`src/rtl/ucb_pkg.sv`:
```
// Shared types and constants for the UCB arm-selection block.
// Q values are the UCB score scaled by 10 and carried as signed integers (no fractional bits).
package ucb_pkg;

  typedef enum logic [1:0] {
    StIdle,
    StIssue,
    StWait,
    StDone
  } state_e;

  parameter int unsigned NumArmsDefault = 8;
  parameter int unsigned QWDefault      = 32;

  // Most negative Q; any real result strictly above it displaces the initial best.
  parameter logic [QWDefault-1:0] QMin = 32'h8000_0000;

endpackage

```
`src/rtl/ucb_max_tracker.sv`:
```
// Running maximum of signed Q values with the arm index that produced it.
// Ties keep the earlier (lower-index) arm because the compare is strict.
module ucb_max_tracker #(
  parameter int unsigned ARM_W = 3,
  parameter int unsigned Q_W   = 32
) (
  input  logic             clk_i,
  input  logic             rst_i,
  input  logic             clear_i,
  input  logic             cand_valid_i,
  input  logic [Q_W-1:0]   cand_q_i,
  input  logic [ARM_W-1:0] cand_arm_i,
  output logic [Q_W-1:0]   best_q_next_o,
  output logic [ARM_W-1:0] best_arm_next_o
);

  localparam logic [Q_W-1:0] QMinW = {1'b1, {(Q_W - 1){1'b0}}};

  logic [Q_W-1:0]   best_q_q, best_q_d;
  logic [ARM_W-1:0] best_arm_q, best_arm_d;

  always_comb begin
    best_q_d   = best_q_q;
    best_arm_d = best_arm_q;
    if (clear_i) begin
      best_q_d   = QMinW;
      best_arm_d = '0;
    end else if (cand_valid_i && ($signed(cand_q_i) > $signed(best_q_q))) begin
      best_q_d   = cand_q_i;
      best_arm_d = cand_arm_i;
    end
  end

  always_ff @(posedge clk_i) begin
    if (rst_i) begin
      best_q_q   <= QMinW;
      best_arm_q <= '0;
    end else begin
      best_q_q   <= best_q_d;
      best_arm_q <= best_arm_d;
    end
  end

  // Exposing the next value lets the caller capture the final winner in the same edge.
  assign best_q_next_o   = best_q_d;
  assign best_arm_next_o = best_arm_d;

endmodule

```
`src/rtl/ucb_arm_select.sv`:
```
// Issues arm indices to the upstream Q pipeline, collects in-order results and reports the argmax.
// Optional watchdog abort is enabled by defining UCB_ARM_SELECT_TIMEOUT_EN.
module ucb_arm_select
  import ucb_pkg::*;
#(
  parameter int unsigned NUM_ARMS = NumArmsDefault,
  parameter int unsigned ARM_W    = $clog2(NUM_ARMS),
  parameter int unsigned Q_W      = QWDefault,
  parameter int unsigned TIMEOUT  = 256
) (
  input  logic             clk,
  input  logic             rst,
  input  logic             start,
  output logic             busy,
  output logic             req_valid,
  input  logic             req_ready,
  output logic [ARM_W-1:0] req_arm,
  input  logic             res_valid,
  input  logic [Q_W-1:0]   res_q,
  output logic             sel_valid,
  output logic [ARM_W-1:0] sel_arm,
  output logic [Q_W-1:0]   sel_q,
  output logic             err
);

  localparam int unsigned       CntW    = $clog2(NUM_ARMS + 1);
  localparam logic [CntW-1:0]   LastCnt = CntW'(NUM_ARMS - 1);

  state_e state_q, state_d;

  logic [CntW-1:0]  issue_cnt_q, issue_cnt_d;
  logic [CntW-1:0]  res_cnt_q, res_cnt_d;
  logic [ARM_W-1:0] sel_arm_q, sel_arm_d;
  logic [Q_W-1:0]   sel_q_q, sel_q_d;
  logic             err_q, err_d;

  logic             start_acc, in_round, xfer, accept, last_xfer, last_res, timeout;
  logic [Q_W-1:0]   best_q_next;
  logic [ARM_W-1:0] best_arm_next;

  assign start_acc = (state_q == StIdle) && start;
  assign in_round  = (state_q == StIssue) || (state_q == StWait);
  assign xfer      = (state_q == StIssue) && req_ready;
  // Only results for arms already handed upstream count; strays are dropped.
  assign accept    = in_round && res_valid && (res_cnt_q < issue_cnt_q);
  assign last_xfer = xfer && (issue_cnt_q == LastCnt);
  assign last_res  = accept && (res_cnt_q == LastCnt);

`ifdef UCB_ARM_SELECT_TIMEOUT_EN
  localparam int unsigned     WdW    = (TIMEOUT > 2) ? $clog2(TIMEOUT) : 1;
  localparam logic [WdW-1:0]  WdFire = WdW'(TIMEOUT - 2);

  logic [WdW-1:0] wdog_q, wdog_d;

  always_comb begin
    wdog_d = wdog_q;
    if (start_acc || accept) begin
      wdog_d = '0;
    end else if (in_round) begin
      wdog_d = wdog_q + 1'b1;
    end
  end

  // Abort on the cycle the idle count reaches TIMEOUT-1.
  assign timeout = in_round && !accept && (wdog_q == WdFire);

  always_ff @(posedge clk) begin
    if (rst) begin
      wdog_q <= '0;
    end else begin
      wdog_q <= wdog_d;
    end
  end
`else
  logic unused_timeout;
  assign unused_timeout = ^TIMEOUT;
  assign timeout        = 1'b0;
`endif

  ucb_max_tracker #(
    .ARM_W (ARM_W),
    .Q_W   (Q_W)
  ) u_max_tracker (
    .clk_i           (clk),
    .rst_i           (rst),
    .clear_i         (start_acc),
    .cand_valid_i    (accept),
    .cand_q_i        (res_q),
    .cand_arm_i      (res_cnt_q[ARM_W-1:0]),
    .best_q_next_o   (best_q_next),
    .best_arm_next_o (best_arm_next)
  );

  always_ff @(posedge clk) begin
    if (rst) begin
      state_q <= StIdle;
    end else begin
      state_q <= state_d;
    end
  end

  always_comb begin
    state_d = state_q;
    unique case (state_q)
      StIdle: begin
        if (start) state_d = StIssue;
      end
      StIssue: begin
        if (timeout) begin
          state_d = StDone;
        end else if (last_xfer) begin
          state_d = StWait;
        end
      end
      StWait: begin
        if (last_res || timeout) state_d = StDone;
      end
      StDone: state_d = StIdle;
      default: state_d = StIdle;
    endcase
  end

  always_comb begin
    issue_cnt_d = issue_cnt_q;
    res_cnt_d   = res_cnt_q;
    sel_arm_d   = sel_arm_q;
    sel_q_d     = sel_q_q;
    err_d       = err_q;
    if (start_acc) begin
      issue_cnt_d = '0;
      res_cnt_d   = '0;
      sel_arm_d   = '0;
      sel_q_d     = '0;
      err_d       = 1'b0;
    end else begin
      if (xfer) issue_cnt_d = issue_cnt_q + 1'b1;
      if (accept) res_cnt_d = res_cnt_q + 1'b1;
      if (timeout) err_d = 1'b1;
      if ((state_d == StDone) && (state_q != StDone)) begin
        sel_arm_d = best_arm_next;
        sel_q_d   = best_q_next;
      end
    end
  end

  always_ff @(posedge clk) begin
    if (rst) begin
      issue_cnt_q <= '0;
      res_cnt_q   <= '0;
      sel_arm_q   <= '0;
      sel_q_q     <= '0;
      err_q       <= 1'b0;
    end else begin
      issue_cnt_q <= issue_cnt_d;
      res_cnt_q   <= res_cnt_d;
      sel_arm_q   <= sel_arm_d;
      sel_q_q     <= sel_q_d;
      err_q       <= err_d;
    end
  end

  always_comb begin
    busy      = (state_q != StIdle);
    req_valid = (state_q == StIssue);
    req_arm   = req_valid ? issue_cnt_q[ARM_W-1:0] : '0;
    sel_valid = (state_q == StDone);
    sel_arm   = sel_arm_q;
    sel_q     = sel_q_q;
    err       = err_q;
  end

endmodule

```
`config.mk`:
```
export PLATFORM = asap7
export DESIGN_NAME = ucb_arm_select
export DESIGN_NICKNAME = d
export VERILOG_FILES = /design/src/rtl/ucb_pkg.sv /design/src/rtl/ucb_max_tracker.sv /design/src/rtl/ucb_arm_select.sv
export SDC_FILE = /design/constraint.sdc
export NUM_CORES = 1
export LEC_CHECK = 0
export BUFFER_PORTS_ARGS = -buffer_cell BUFx2_ASAP7_75t_R
export CORE_AREA = 1 1 13.7 13.9
export CORNER = TC
export CTS_CLUSTER_SIZE = 14
export DETAILED_ROUTE_END_ITERATION = 12
export DIE_AREA = 0 0 14.7 14.9
export GPL_TIMING_DRIVEN = 0
export PLACE_DENSITY = 0.61
export SYNTH_ARGS = -nofsm -noshare
export SYNTH_HDL_FRONTEND = slang
export SYNTH_HIERARCHICAL = 1
export SYNTH_MINIMUM_KEEP_SIZE = 0
export SYNTH_SLANG_ARGS = --single-unit
```
`constraint.sdc`:
```
# times in ps, capacitances in fF
create_clock -name clk -period 685 [get_ports clk]
set_input_delay 34.25 -clock clk [delete_from_list [all_inputs] [get_ports clk]]
set_output_delay 34.25 -clock clk [all_outputs]
set_load 0.5 [all_outputs]
```
# Word-level counts from Yosys, hierarchy flattened
# Index checks and enable logic that the tools add are counted.
[word_totals]
output_inout_bits = 42
register_bits = 80
[op_classes]
eq_ne = 7
add_sub_neg = 2
n_mux = 9
n_lt_le_gt_ge = 2
reduce_logical = 12
[op_table]
columns = ["operator", "n"]
rows = [
  ["two-way mux 32 bit", 2],
  ["greater-than comparator 32 bit", 1],
  ["two-way mux 3 bit", 3],
  ["adder 4 x 1 -> 4 bit (second input constant)", 2],
  ["== test 4 x 3 -> 1 bit (second input constant)", 2],
  ["logical AND 1 bit", 8],
  ["case mux 2 bit (4 select lines)", 1],
  ["== test 2 bit (second input constant)", 3],
  ["two-way mux 2 bit", 3],
  ["less-than comparator 4 bit", 1],
  ["== test 2 x 1 -> 1 bit (second input constant)", 1],
  ["logical NOT 2 bit", 1],
  ["inequality test 2 bit (second input constant)", 1],
  ["nonzero test 2 bit", 1],
  ["OR reduction 2 bit", 1],
  ["logical OR 1 bit", 1],
]

# Longest topological paths before layout
# Gate-level depths: netlist of run 1.
[depth]
word_depth = 9
mapped_depth = 15
mapped_depth_nobuf = 9

# Hierarchy
# Netlist of run 1, hierarchy kept.
[modules_own_cells]
columns = ["module", "cells_each", "instances", "seq_area_each_um2", "area_each_um2"]
rows = [
  ["ucb_max_tracker", 292, 1, 10.206, 36.523],
  ["ucb_arm_select", 223, 1, 13.122, 29.218],
]

# Least setup slack after synthesis of run 1
# Ideal clock, no wire load.
[synth_path]
path_type = "register to register"
startpoint = "register state_q[1]"
endpoint = "register sel_q_q[30], in the netlist sel_q[30]"
synth_period_minus_slack_ps = 416.5
setup_slack_ps = 268.5
stages_incl_launch_ff = 16
t_required_ps = 678.2
path_buffers = 6
t_arrival_ps = 409.7
setup_time_ps = 6.8
path_cell_list = "DFFHQNx1 > BUFx6f > XOR2x1 > OA211x2 > OA211x2 > BUFx6f > BUFx12f > INVx1 > AO21x1 > AO21x1 > BUFx3 > NOR2x2 > BUFx6f > BUFx3 > OA211x2 > OA211x2"
[synth_lines]
columns = ["item", "line", "text"]
rows = [
  ["start, declared", "ucb_arm_select.sv:29", "state_e state_q, state_d;"],
  ["start signal, assigned", "ucb_arm_select.sv:96", "state_q <= StIdle;"],
  ["start signal, assigned", "ucb_arm_select.sv:98", "state_q <= state_d;"],
  ["== test 2 x 1 -> 1 bit / == test 2 bit (equally long branches)", "ucb_arm_select.sv:42", "assign in_round = (state_q == StIssue) || (state_q == StWait);"],
  ["logical OR 1 bit *", "ucb_arm_select.sv:42", ""],
  ["logical AND 1 bit * (2 in a row)", "ucb_arm_select.sv:45", "assign accept = in_round && res_valid && (res_cnt_q < issue_cnt_q);"],
  ["net accept", "ucb_arm_select.sv:37", "logic start_acc, in_round, xfer, accept, last_xfer, last_res, timeout;"],
  ["logical AND 1 bit *", "ucb_max_tracker.sv:28", "end else if (cand_valid_i && ($signed(cand_q_i) > $signed(best_q_q))) begin"],
  ["two-way mux 32 bit *", "ucb_max_tracker.sv:28", ""],
  ["two-way mux 32 bit *", "ucb_max_tracker.sv:25", "if (clear_i) begin"],
  ["net best_q_next[30]", "ucb_arm_select.sv:38", "logic [Q_W-1:0] best_q_next;"],
  ["end signal, assigned", "ucb_arm_select.sv:157", "sel_q_q <= sel_q_d;"],
  ["end, declared", "ucb_arm_select.sv:34", "logic [Q_W-1:0] sel_q_q, sel_q_d;"],
]
# The timed path passes the listed nets; every way through them passes the cells marked *.
# A chain may end at the register's enable or synchronous reset.

# Worst setup path after layout of run 1
[layout_path]
startpoint = "register u_max_tracker.best_q_q[4]"
endpoint = "register sel_q_q[22], in the netlist sel_q[22]"
[layout_between]
elab_chain_cells = 4
[layout_rtl]
columns = ["item", "line", "text"]
rows = [
  ["start, declared", "ucb_max_tracker.sv:19", "logic [Q_W-1:0] best_q_q, best_q_d;"],
  ["start signal, assigned", "ucb_max_tracker.sv:36", "best_q_q <= QMinW;"],
  ["start signal, assigned", "ucb_max_tracker.sv:39", "best_q_q <= best_q_d;"],
  ["greater-than comparator 32 bit", "ucb_max_tracker.sv:28", ""],
  ["logical AND 1 bit", "ucb_max_tracker.sv:28", ""],
  ["two-way mux 32 bit", "ucb_max_tracker.sv:28", ""],
  ["two-way mux 32 bit", "ucb_max_tracker.sv:25", ""],
  ["net best_q_next[22]", "ucb_arm_select.sv:38", ""],
]
# The timed path passes the listed nets, and every way through them passes these cells.

==> impl_metrics.sql, run 1 <==
INSERT INTO impl_metrics (metric_group, metric, value, unit) VALUES
('route', 'num_vias', '4977', ''),
('route', 'dr.first_iter.drc_count', '100', ''),
('floorplan', 'top_level_ports', '79', ''),
('clock_network', 'hold_buffers', '3', ''),
('clock_network', 'cts_htree_levels', '3', ''),
('clock_network', 'max-clock-path-buffers', '2', ''),
('floorplan', 'floorplan.die.width', '14.7', 'µm'),
('finish', 'diodes', '0', ''),
('finish', 'fin_cells', '705', ''),
('clock_network', 'cts-resized-gates', '0', ''),
('power_and_ir_drop', 'switching_power', '0.0651', 'mW'),
('setup_path', 'cp-start-kind', 'flip-flop', ''),
('sta', 'clock_period_minus_final_worst_setup_slack', '453', 'ps'),
('clock_network', 'cts_inserted_buffers', '9', ''),
('sta', 'timing_max_transition_violations_final', '0', ''),
('sta', 'fmax', '2210', 'MHz'),
('synth', 'synth.lib_cells_used.distinct', '34', ''),
('sta', 'setup-violations-final', '0', ''),
('global_routing', 'pin_count_of_the_biggest_net_entering_global_routing', '14', ''),
('worst_hold_path', 'min_path_type', 'in -> reg', ''),
('global_routing', 'via_count_of_the_first_global_routing_pass', '4714', ''),
('setup_path', 'worstPathMaxFanout', '10', ''),
('power_and_ir_drop', 'total_leakage_power', '79.1', 'nW'),
('floorplan', 'initial_core_util', '41.0', '%'),
('power_and_ir_drop', 'max-vdd-ir-drop', '959', 'µV'),
('synth', 'ys_seq_area_share', '35.5', '%'),
('route', 'wl_per_cell', '2.03', 'µm'),
('power_and_ir_drop', 'sw_frac_of_total', '25.0', '%'),
('power_and_ir_drop', 'power-per-cell-area', '3430', 'nW/µm²'),
('sta', 'final.setup.tns', '0', 'ps'),
('sta', 'skew', '4.66', 'ps'),
('floorplan', 'floorplan.die_area', '219', 'µm²'),
('floorplan', 'chipHeight', '14.9', 'µm'),
('route', 'ant_nets', '0', ''),
('finish', 'filler_cell_count', '884', ''),
('sta', 'unrepaired_setup_endpoints_after_global_routing', 'no', ''),
('route', 'drt-vias-per-instance', '7.06', ''),
('clock_network', 'cts_post_setup_buffers_inserted', '0', ''),
('clock_network', 'reg_clk_slew_reported_paths', '26', 'ps'),
('finish', 'flow.area_growth_from_synthesis', '15.8', '%'),
('status', 'result_of_the_run', 'complete, no violations', ''),
('route', 'route.final.wire_length', '1430', 'µm'),
('synth', 'synth_largest_area_cell', 'DFFHQNx1_ASAP7_75t_R', ''),
('sta', 'final_ws_setup', '232', 'ps'),
('clock_network', 'tritoncts_num_sinks', '80', ''),
('synth', 'synthesis.instances', '515', ''),
('global_routing', 'track_usage', '8.14', '%'),
('power_and_ir_drop', 'power_frac_seq', '53.1', '%'),
('setup_path', 'worst-endpoint-arrival', '513', 'ps'),
('global_routing', 'grt_use_m3', '15.9', '%'),
('placed_design', 'place_worst_setup_slack', '238', 'ps'),
('synth', 'synth_seq_cells', '80', ''),
('synth', 'synth-warning-count', '33', ''),
('synth', 'synth_top_cell_area_share', '35.5', '%'),
('setup_path', 'endpoint_kind', 'flip-flop', ''),
('sta', 'final.hold.worst_slack', '5.75', 'ps'),
('finish', 'layout-drive-gt1-share', '51.6', '%'),
('finish', 'final_cell_mix', 'OA211x2_ASAP7_75t_R, BUFx2_ASAP7_75t_R, INVx1_ASAP7_75t_R, DFFHQNx1_ASAP7_75t_R, AO21x1_ASAP7_75t_R', ''),
('clock_network', 'clk_latency', '66', 'ps'),
('power_and_ir_drop', 'p_int', '0.196', 'mW'),
('floorplan', 'num_rows', '47', ''),
('placed_design', 'gpl.final_weighted_congestion', '0.529', ''),
('sta', 'max-slew-margin-rel', '66.2', '%'),
('power_and_ir_drop', 'power_frac_clock', '35.8', '%'),
('global_routing', 'grt_remaining_overflow', '0', ''),
('global_routing', 'busiest_layer', 'M2', ''),
('floorplan', 'core_region_area', '160', 'µm²'),
('synth', 'avg_synthesized_cell_area', '0.128', 'µm²'),
('run', 'maxCapViolations', '0', ''),
('placed_design', 'dpl.hpwl', '1060', 'µm'),
('route', 'drt-pass1-iter-count', '3', '');
[flip-flops by register name (all words and copies together) (netlist names)]
| register | flops |
|---|---|
| sel_q | 32 |
| u_max_tracker/best_arm_q | 3 |
| issue_cnt_q | 4 |
| res_cnt_q | 4 |
| state_q | 2 |
| sel_arm | 3 |
| u_max_tracker/best_q_q | 32 |
[final cells by class]
| type | count | area, µm² | share of cell area [%] |
|---|---|---|---|
| inverter | 83 | 3.63 | 4.77 |
| timing repair buffer | 80 | 5.83 | 7.66 |
| tap | 94 | 2.74 | 3.60 |
| tie | 1 | 0.0437 | 0.0575 |
| buffer | 39 | 3.85 | 5.06 |
| clock inverter | 3 | 0.248 | 0.326 |
| clock buffer | 13 | 1.56 | 2.05 |
| multi-input combinational | 312 | 34.9 | 45.8 |
| sequential | 80 | 23.3 | 30.6 |
[kinds of logic (layout without fill, tap and decap cells)]
group | Yosys count | after routing | share of synthesized area, %
AO/OA/AOI/OAI | 168 | 168 | 28.3
adder cells (fa/ha/maj) | 14 | 14 | 2.79
XOR/XNOR | 34 | 34 | 8.32
buffers and inverters | 122 | 218 | 11.4
AND/OR/NAND/NOR | 96 | 96 | 13.7
other | 1 | 1 | 0.0665
flip-flops | 80 | 80 | 35.5
[power groups by stage]
stage | clock (mW) | combinational, mW | sequential (mW)
detailed placement | 0 | 0.0287 | 0.145
floorplan | 0 | 0.0191 | 0.145
finish | 0.0934 | 0.0289 | 0.139
global route | 0.100 | 0.0304 | 0.139
CTS | 0.0953 | 0.0291 | 0.139
global placement | 0 | 0.0286 | 0.145
[critical path, cell delays in order, from the launching register on]
cell	delay [ps]
DFFHQNx1_ASAP7_75t_R	67
AO22x1_ASAP7_75t_R	33
OA211x2_ASAP7_75t_R	37
AO221x1_ASAP7_75t_R	31
AO32x1_ASAP7_75t_R	31
AO32x1_ASAP7_75t_R	32
AOI211x1_ASAP7_75t_R	54
NOR2x2_ASAP7_75t_R	35
BUFx6f_ASAP7_75t_R	30
BUFx3_ASAP7_75t_R	27
OA211x2_ASAP7_75t_R	35
OA211x2_ASAP7_75t_R	32
[path summary, 6_finish.rpt]
check,startpoint,to,slack [ps],cells past startpoint
min reg2reg,res_cnt_q[3],res_cnt_q[3],65,1
max reg2reg,u_max_tracker/best_q_q[4],sel_q[22],232,11
max,u_max_tracker/best_q_q[4],sel_q[22],232,11
min,req_ready,issue_cnt_q[0],6,3
[Yosys cell counts]
cell type	n
OR5x1_ASAP7_75t_R	1
DFFHQNx1_ASAP7_75t_R	80
BUFx12f_ASAP7_75t_R	1
OA21x2_ASAP7_75t_R	2
AND5x1_ASAP7_75t_R	2
AOI211x1_ASAP7_75t_R	2
AO21x1_ASAP7_75t_R	42
OA211x2_ASAP7_75t_R	108
XOR2x2_ASAP7_75t_R	31
AND3x1_ASAP7_75t_R	12
AO22x1_ASAP7_75t_R	3
XNOR2x2_ASAP7_75t_R	2
BUFx2_ASAP7_75t_R	22
NAND2x2_ASAP7_75t_R	1
XOR2x1_ASAP7_75t_R	1
BUFx3_ASAP7_75t_R	6
AND4x1_ASAP7_75t_R	7
NAND2x1_ASAP7_75t_R	7
OR3x1_ASAP7_75t_R	37
NOR2x2_ASAP7_75t_R	1
AOI21x1_ASAP7_75t_R	4
OAI21x1_ASAP7_75t_R	1
AO221x1_ASAP7_75t_R	3
NOR2x1_ASAP7_75t_R	5
AND2x2_ASAP7_75t_R	14
NAND3x1_ASAP7_75t_R	1
OR2x2_ASAP7_75t_R	6
AO32x1_ASAP7_75t_R	3
AND5x2_ASAP7_75t_R	1
BUFx6f_ASAP7_75t_R	10
TIELOx1_ASAP7_75t_R	1
MAJx2_ASAP7_75t_R	14
INVx1_ASAP7_75t_R	83
OR4x1_ASAP7_75t_R	1
[through the flow]
stage	total power [mW]	utilization, %	area [µm²]
after global placement	0.173	46.2	74.1
after CTS	0.263	47.5	76.1
after floorplan	0.164	-	65.7
after global routing	0.269	47.5	76.1
final	0.261	47.5	76.1
after detailed placement	0.173	46.2	74.1
[per-layer routing]
metal	wire [µm]	vias up
M7	0	-
M6	0	0
M5	56	0
M4	101	53
M3	684	244
M2	590	2691
M1	-	1989
(Power assumes the default switching activity.)
==> run 2: changes to the inputs <==
--- a/config.mk
+++ b/config.mk
@@ -12,7 +12,7 @@
 export DETAILED_ROUTE_END_ITERATION = 12
 export DIE_AREA = 0 0 14.7 14.9
 export GPL_TIMING_DRIVEN = 0
-export PLACE_DENSITY = 0.61
+export PLACE_DENSITY = 0.64
 export SYNTH_ARGS = -nofsm -noshare
 export SYNTH_HDL_FRONTEND = slang
 export SYNTH_HIERARCHICAL = 1
==> constraint.sdc (replaced) <==
# times in ps, capacitances in fF
create_clock -name clk -period 370 [get_ports clk]
set_input_delay 18.5 -clock clk [delete_from_list [all_inputs] [get_ports clk]]
set_output_delay 18.5 -clock clk [all_outputs]
set_load 0.5 [all_outputs]
==> run 2 against run 1 <==
Sequential cell count did not move. Utilization increased by 2.2 points. Sequential share of layout area decreased by 1.4 points. Global-route usage is 0.25 points higher. Die area stayed put. The flow now finishes with violations (setup timing). Cell count is 2.7% higher. Fmax is 9.4% higher.
==> impl_metrics.sql, run 2 (synthesized netlist as in run 1, its figures left out) <==
INSERT INTO impl_metrics (metric_group, metric, value, unit) VALUES
('placed_design', 'placed_cells', '686', ''),
('floorplan', 'core_region_area', '160', 'µm²'),
('route', 'dr.first_iter.drc_count', '160', ''),
('clock_network', 'tritoncts_num_sinks', '80', ''),
('clock_network', 'max-clock-path-buffers', '2', ''),
('sta', 'fin_crit_sh', '112', '%'),
('power_and_ir_drop', 'max-vdd-ir-drop', '1910', 'µV'),
('route', 'post-route-drc-count', '0', ''),
('sta', 'final_ws_setup', '-43.8', 'ps'),
('route', 'route.final.wire_length', '1480', 'µm'),
('setup_path', 'cp-start-kind', 'flip-flop', ''),
('clock_network', 'cts_tree', 'built', ''),
('sta', 'max-slew-margin-rel', '83.2', '%'),
('sta', 'timing_max_transition_violations_final', '0', ''),
('floorplan', 'floorplan.die_area', '219', 'µm²'),
('placed_design', 'dpl.hpwl', '1070', 'µm'),
('power_and_ir_drop', 'power_frac_seq', '51.6', '%'),
('route', 'num_vias', '5073', ''),
('setup_path', 'worst-endpoint-arrival', '474', 'ps'),
('power_and_ir_drop', 'p_int', '0.379', 'mW'),
('status', 'result_of_the_run', 'finished, violations left', ''),
('power_and_ir_drop', 'total_leakage_power', '87.7', 'nW'),
('power_and_ir_drop', 'power_frac_clock', '36.6', '%'),
('floorplan', 'chipHeight', '14.9', 'µm'),
('setup_path', 'worst_r2r_startpoint', 'u_max_tracker/best_q_q[13]', ''),
('finish', 'layout-drive-gt1-share', '53.8', '%'),
('sta', 'setup-violations-final', '68', ''),
('worst_hold_path', 'hold-path-endpoint', 'issue_cnt_q[0]', ''),
('power_and_ir_drop', 'power', '0.497', 'mW'),
('floorplan', 'top_level_ports', '79', ''),
('sta', 'max_slew.worst_pin.slew', '53.8', 'ps'),
('power_and_ir_drop', 'sw_frac_of_total', '23.8', '%'),
('finish', 'flow.area_growth_from_synthesis', '21.2', '%'),
('global_routing', 'via_count_of_the_first_global_routing_pass', '4822', ''),
('global_routing', 'track_usage', '8.39', '%'),
('setup_path', 'ff2ff_path_depth', '11', ''),
('sta', 'clock_period_minus_final_worst_setup_slack', '414', 'ps'),
('placed_design', 'place_worst_setup_slack', '-67.2', 'ps'),
('run', 'maxCapViolations', '0', ''),
('route', 'ant_nets', '0', ''),
('floorplan', 'floorplan.die.width', '14.7', 'µm'),
('power_and_ir_drop', 'switching_power', '0.118', 'mW'),
('global_routing', 'pin_count_of_the_biggest_net_entering_global_routing', '13', ''),
('power_and_ir_drop', 'combinational_share_of_power', '11.8', '%'),
('placed_design', 'gpl.final_weighted_congestion', '0.539', ''),
('worst_hold_path', 'min_path_type', 'in -> reg', ''),
('sta', 'unrepaired_setup_endpoints_after_global_routing', 'yes', ''),
('floorplan', 'initial_core_util', '41.0', '%'),
('setup_path', 'critical_path.startpoint', 'u_max_tracker/best_q_q[13]', ''),
('setup_path', 'endpoint_kind', 'flip-flop', ''),
('setup_path', 'worstReg2RegEnd', 'sel_q[30]', ''),
('sta', 'fmax', '2420', 'MHz'),
('finish', 'final_nets', '663', ''),
('finish', 'fin_cells', '724', ''),
('route', 'wl_per_cell', '2.05', 'µm'),
('sta', 'timing_hold_violations_final', '0', ''),
('route', 'drt-vias-per-instance', '7.01', ''),
('global_routing', 'wire_length_of_the_first_global_routing_pass', '2330', 'µm'),
('setup_path', 'timing.setup.critical_path_class', 'reg -> reg', ''),
('worst_hold_path', 'worstHoldPathCells', '4', ''),
('global_routing', 'grt_remaining_overflow', '0', ''),
('worst_hold_path', 'timing.hold.worst.start', 'req_ready', ''),
('clock_network', 'cts_inserted_buffers', '9', ''),
('finish', 'final_common_cell', 'OA211x2_ASAP7_75t_R', ''),
('floorplan', 'num_rows', '47', ''),
('setup_path', 'worstPathMaxFanout', '6', ''),
('status', 'failed_checks', 'setup timing', ''),
('setup_path', 'critical_path_required', '430', 'ps'),
('sta', 'skew', '4.36', 'ps'),
('route', 'drt-pass1-iter-count', '4', ''),
('clock_network', 'cts.root.buffer_cell', 'BUFx4_ASAP7_75t_R', ''),
('placed_design', 'port_buffers', '77', ''),
('clock_network', 'cts_htree_levels', '3', ''),
('power_and_ir_drop', 'power-per-cell-area', '6240', 'nW/µm²'),
('setup_path', 'reg2reg_slack', '-44', 'ps'),
('clock_network', 'reg_clk_slew_reported_paths', '24', 'ps'),
('finish', 'diodes', '0', ''),
('finish', 'final_cell_mix', 'OA211x2_ASAP7_75t_R, BUFx2_ASAP7_75t_R, INVx1_ASAP7_75t_R, DFFHQNx1_ASAP7_75t_R, AO21x1_ASAP7_75t_R', ''),
('clock_network', 'clk_latency', '65', 'ps');
## run 2: changes by cell type in the layout (fill, tap and decap cells not counted), moves of 2 or more
cell and delta:
BUFx12f_ASAP7_75t_R +4, BUFx6f_ASAP7_75t_R +10, BUFx2_ASAP7_75t_R -2, BUFx3_ASAP7_75t_R +10, AND5x2_ASAP7_75t_R +2, INVx1_ASAP7_75t_R -2
AND5x1_ASAP7_75t_R -2
## run 2: worst max path at each step
stage               slack, ps        end  cells past startpoint
global route              -56   sel_q[7]                     11
finish                    -44  sel_q[30]                     11
floorplan                 -36  sel_q[11]                     15
detailed placement        -67  sel_q[18]                     11
global placement          -67  sel_q[18]                     11
CTS                       -47  sel_q[26]                     11
## run 2: area by class of cell
type | instances | area (µm²)
clock inverters | 1 | 0.0729
inverters | 83 | 3.67
fillers | 840 | 80.6
flip-flops and latches | 80 | 23.3
tie cells | 1 | 0.0437
well taps | 94 | 2.74
clock buffers | 14 | 1.82
multi-input cells | 312 | 35.3
plain buffers | 35 | 4.33
repair buffers | 104 | 8.44
## run 2: what timing repair did
item	CTS	global route
resized for setup	29	8
endpoints found under the setup margin	68	68
hold endpoints to repair	4	1
hold buffers	3	1
setup buffers	11	12
gates cloned	2	1
pin swaps	28	20
## run 2: worst max-delay path, stage by stage (launching register included)
cell and delay (ps):
DFFHQNx1_ASAP7_75t_R 62, XOR2x2_ASAP7_75t_R 41, AND5x2_ASAP7_75t_R 42, AND4x1_ASAP7_75t_R 36, AND3x1_ASAP7_75t_R 26, AO32x1_ASAP7_75t_R 26
AOI211x1_ASAP7_75t_R 20, BUFx6f_ASAP7_75t_R 35, BUFx6f_ASAP7_75t_R 22, OR3x1_ASAP7_75t_R 30, OA211x2_ASAP7_75t_R 36, OA211x2_ASAP7_75t_R 32
## run 2: routing by layer
metal | GRT usage [%] | vias up | wire length, µm
M7 | 0 | - | 0
M6 | 0 | 0 | 0
M5 | 3.09 | 2 | 54
M4 | 2.41 | 53 | 124
M3 | 16.2 | 268 | 696
M2 | 19.4 | 2722 | 606
M1 | - | 2028 | -
## run 2: power by group through the flow
stage                     logic (mW)  clock network, mW  registers, mW
after detailed placement      0.0534                  0          0.268
after global routing          0.0614              0.192          0.257
final                         0.0588              0.182          0.257
after CTS                     0.0577              0.184          0.257
after global placement        0.0531                  0          0.268
after floorplan               0.0356                  0          0.268
## run 2: through the flow
| stage | TNS (ps) | cell area (µm²) | hold slack (ps) | utilization (%) |
|---|---|---|---|---|
| floorplan | -1179 | 66.1 | 13.2 | - |
| global placement | -3003 | 74.4 | 41.2 | 46.4 |
| detailed placement | -3069 | 74.4 | 41.5 | 46.4 |
| CTS | -1840 | 78.7 | 1.09 | 49.1 |
| global route | -2564 | 79.7 | 6.37 | 49.7 |
| finish | -1790 | 79.7 | 9.37 | 49.7 |
==> run 3: changes to the inputs <==
--- a/config.mk
+++ b/config.mk
@@ -13,6 +13,7 @@
 export DIE_AREA = 0 0 14.7 14.9
 export GPL_TIMING_DRIVEN = 0
 export PLACE_DENSITY = 0.64
+export SKIP_CTS_REPAIR_TIMING = 1
 export SYNTH_ARGS = -nofsm -noshare
 export SYNTH_HDL_FRONTEND = slang
 export SYNTH_HIERARCHICAL = 1
==> run 3 against run 2 <==
The run still ends with setup timing unresolved. Non-clock buffer count down 3. Clock power about the same. Sequential cell count unchanged. Critical path type unchanged. Largest cell class unchanged.
==> impl_metrics.sql, run 3 (synthesized netlist as in run 1, its figures left out) <==
INSERT INTO impl_metrics (metric_group, metric, value, unit) VALUES
('status', 'result_of_the_run', 'finished, violations left', ''),
('status', 'failed_checks', 'setup timing', ''),
('setup_path', 'worstReg2RegEnd', 'sel_q[26]', ''),
('power_and_ir_drop', 'total_leakage_power', '86.2', 'nW'),
('sta', 'fin_crit_sh', '114', '%'),
('setup_path', 'critical_path_required', '432', 'ps'),
('worst_hold_path', 'timing.hold.worst.start', 'rst', ''),
('sta', 'timing_max_transition_violations_final', '0', ''),
('sta', 'timing_hold_violations_final', '0', ''),
('sta', 'max_slew.worst_pin.slew', '61.4', 'ps'),
('clock_network', 'cts.root.buffer_cell', 'BUFx4_ASAP7_75t_R', ''),
('power_and_ir_drop', 'power-per-cell-area', '6290', 'nW/µm²'),
('setup_path', 'worst-endpoint-arrival', '484', 'ps'),
('setup_path', 'worst-path-buf-inv', '2', ''),
('setup_path', 'critPathSlowestCell', 'DFFHQNx1_ASAP7_75t_R', ''),
('sta', 'skew', '4.12', 'ps'),
('sta', 'fmax', '2370', 'MHz'),
('placed_design', 'port_buffers', '77', ''),
('floorplan', 'core_region_area', '160', 'µm²'),
('placed_design', 'post_dp_cell_area', '74.4', 'µm²'),
('finish', 'final_nets', '660', ''),
('setup_path', 'endpoint_kind', 'flip-flop', ''),
('power_and_ir_drop', 'p_int', '0.378', 'mW'),
('finish', 'finalCoreUtilization', '49.3', '%'),
('global_routing', 'via_count_of_the_first_global_routing_pass', '4667', ''),
('setup_path', 'critical_path.max_stage_delay', '62', 'ps'),
('clock_network', 'clk_latency', '65', 'ps'),
('placed_design', 'placed_cells', '686', ''),
('setup_path', 'reg2reg_slack', '-52', 'ps'),
('clock_network', 'tritoncts_num_sinks', '80', ''),
('clock_network', 'cts_htree_levels', '3', ''),
('finish', 'layout.cell_area.non_filler', '79.0', 'µm²'),
('floorplan', 'num_rows', '47', ''),
('route', 'drt-pass1-iter-count', '4', ''),
('power_and_ir_drop', 'sw_frac_of_total', '23.8', '%'),
('worst_hold_path', 'hold-path-endpoint', 'u_max_tracker/best_q_q[31]', ''),
('finish', 'layout-drive-gt1-share', '53.3', '%'),
('route', 'num_vias', '5112', ''),
('setup_path', 'critical_path.most_common_cell', 'OA211x2_ASAP7_75t_R', ''),
('global_routing', 'wire_length_of_the_first_global_routing_pass', '2270', 'µm'),
('clock_network', 'cts_inserted_buffers', '9', ''),
('global_routing', 'grt_remaining_overflow', '0', ''),
('power_and_ir_drop', 'max-vdd-ir-drop', '1900', 'µV'),
('global_routing', 'track_usage', '8.20', '%'),
('global_routing', 'pin_count_of_the_biggest_net_entering_global_routing', '13', ''),
('run', 'maxCapViolations', '0', ''),
('finish', 'fin_cells', '721', ''),
('placed_design', 'dpl.hpwl', '1070', 'µm'),
('finish', 'diodes', '0', ''),
('finish', 'final_common_cell', 'OA211x2_ASAP7_75t_R', ''),
('route', 'wl_per_cell', '2.05', 'µm'),
('placed_design', 'gpl.final_weighted_congestion', '0.539', ''),
('setup_path', 'ff2ff_path_depth', '11', ''),
('sta', 'clock_period_minus_final_worst_setup_slack', '422', 'ps'),
('power_and_ir_drop', 'power_frac_clock', '36.7', '%'),
('sta', 'setup-violations-final', '67', ''),
('sta', 'final.setup.tns', '-2309', 'ps'),
('setup_path', 'path_cells', 'XOR2x2, AND4x1, AND5x2, AND3x1, AO32x1, AOI211x1, BUFx6f, BUFx12f, OR3x1, OA211x2, OA211x2', ''),
('worst_hold_path', 'min_path_type', 'in -> reg', ''),
('sta', 'final_ws_setup', '-52.3', 'ps'),
('floorplan', 'top_level_ports', '79', ''),
('floorplan', 'chipHeight', '14.9', 'µm'),
('sta', 'unrepaired_setup_endpoints_after_global_routing', 'yes', ''),
('route', 'post-route-drc-count', '0', ''),
('clock_network', 'max-clock-path-buffers', '2', ''),
('setup_path', 'worst_r2r_startpoint', 'u_max_tracker/best_q_q[29]', ''),
('power_and_ir_drop', 'combinational_share_of_power', '11.7', '%'),
('power_and_ir_drop', 'power_frac_seq', '51.6', '%'),
('clock_network', 'cts_tree', 'built', ''),
('power_and_ir_drop', 'switching_power', '0.118', 'mW'),
('finish', 'flow.area_growth_from_synthesis', '20.2', '%'),
('setup_path', 'timing.setup.critical_path_class', 'reg -> reg', ''),
('floorplan', 'floorplan.die.width', '14.7', 'µm'),
('sta', 'max-slew-margin-rel', '80.8', '%'),
('finish', 'final_cell_mix', 'OA211x2_ASAP7_75t_R, BUFx2_ASAP7_75t_R, INVx1_ASAP7_75t_R, DFFHQNx1_ASAP7_75t_R, AO21x1_ASAP7_75t_R', ''),
('clock_network', 'reg_clk_slew_reported_paths', '24', 'ps'),
('route', 'dr.first_iter.drc_count', '170', ''),
('route', 'drt-vias-per-instance', '7.09', ''),
('route', 'route.final.wire_length', '1480', 'µm'),
('floorplan', 'floorplan.die_area', '219', 'µm²'),
('floorplan', 'initial_core_util', '41.0', '%'),
('setup_path', 'worst_path_dominant_cell_family', 'simple AND/OR/NAND/NOR gates', ''),
('sta', 'final.hold.worst_slack', '4.88', 'ps'),
('worst_hold_path', 'worstHoldPathCells', '3', ''),
('setup_path', 'worstPathMaxFanout', '10', ''),
('route', 'ant_nets', '0', ''),
('setup_path', 'cp-start-kind', 'flip-flop', '');
-- run 3: cell types whose count changed in the layout (fill, tap and decap cells not counted), sizes merged --
cell	before	now
BUF	153	150
-- run 3: worst max-delay path by stage --
| stage | from | end | cells after the start |
|---|---|---|---|
| after CTS | u_max_tracker/best_q_q[4] | sel_q[14] | 11 |
| after global placement | u_max_tracker/best_q_q[4] | sel_q[18] | 11 |
| after global routing | u_max_tracker/best_q_q[29] | sel_q[7] | 11 |
| after floorplan | state_q[1] | sel_q[11] | 15 |
| after detailed placement | u_max_tracker/best_q_q[4] | sel_q[18] | 11 |
| final | u_max_tracker/best_q_q[29] | sel_q[26] | 11 |
-- run 3: power groups by stage --
stage / clock (mW) / sequential [mW] / combinational, mW
finish: 0.182 / 0.257 / 0.0581
global placement: 0 / 0.268 / 0.0531
global route: 0.192 / 0.257 / 0.0606
floorplan: 0 / 0.268 / 0.0356
detailed placement: 0 / 0.268 / 0.0534
CTS: 0.184 / 0.257 / 0.0536
-- run 3: layout make-up --
| cell class | count | area, µm² |
|---|---|---|
| Buffer | 39 | 4.71 |
| Clock buffer | 14 | 1.82 |
| Clock inverter | 1 | 0.0729 |
| Fill cell | 830 | 81.4 |
| Inverter | 83 | 3.66 |
| Multi-Input combinational cell | 312 | 35.1 |
| Sequential cell | 80 | 23.3 |
| Tap cell | 94 | 2.74 |
| Tie cell | 1 | 0.0437 |
| Timing Repair Buffer | 97 | 7.54 |
-- run 3: through the flow --
step                worst slack (ps)  power [mW]
floorplan                      -36.2       0.303
global placement               -66.9       0.321
detailed placement             -67.2       0.321
CTS                            -74.5       0.494
global route                   -65.3       0.509
finish                         -52.3       0.497
-- run 3: worst register-to-register path, delay by kind of cell, from the launching register on --
family                 cells  stage delay, ps
flip-flops                 1              62
AND/OR/NAND/NOR            4             143
AO/OA/AOI/OAI              4             117
XOR/XNOR                   1              41
buffers and inverters      2              56
-- run 3: routing by layer --
metal / track usage, % / routed length [µm] / vias up / part of all wire (%)
M7: 0 / 0 / - / 0
M1: - / - / 2022 / -
M2: 19.1 / 600 / 2731 / 41
M6: 0 / 0 / 0 / 0
M3: 15.7 / 687 / 308 / 47
M4: 2.41 / 134 / 51 / 9.1
M5: 2.98 / 52 / 0 / 3.5
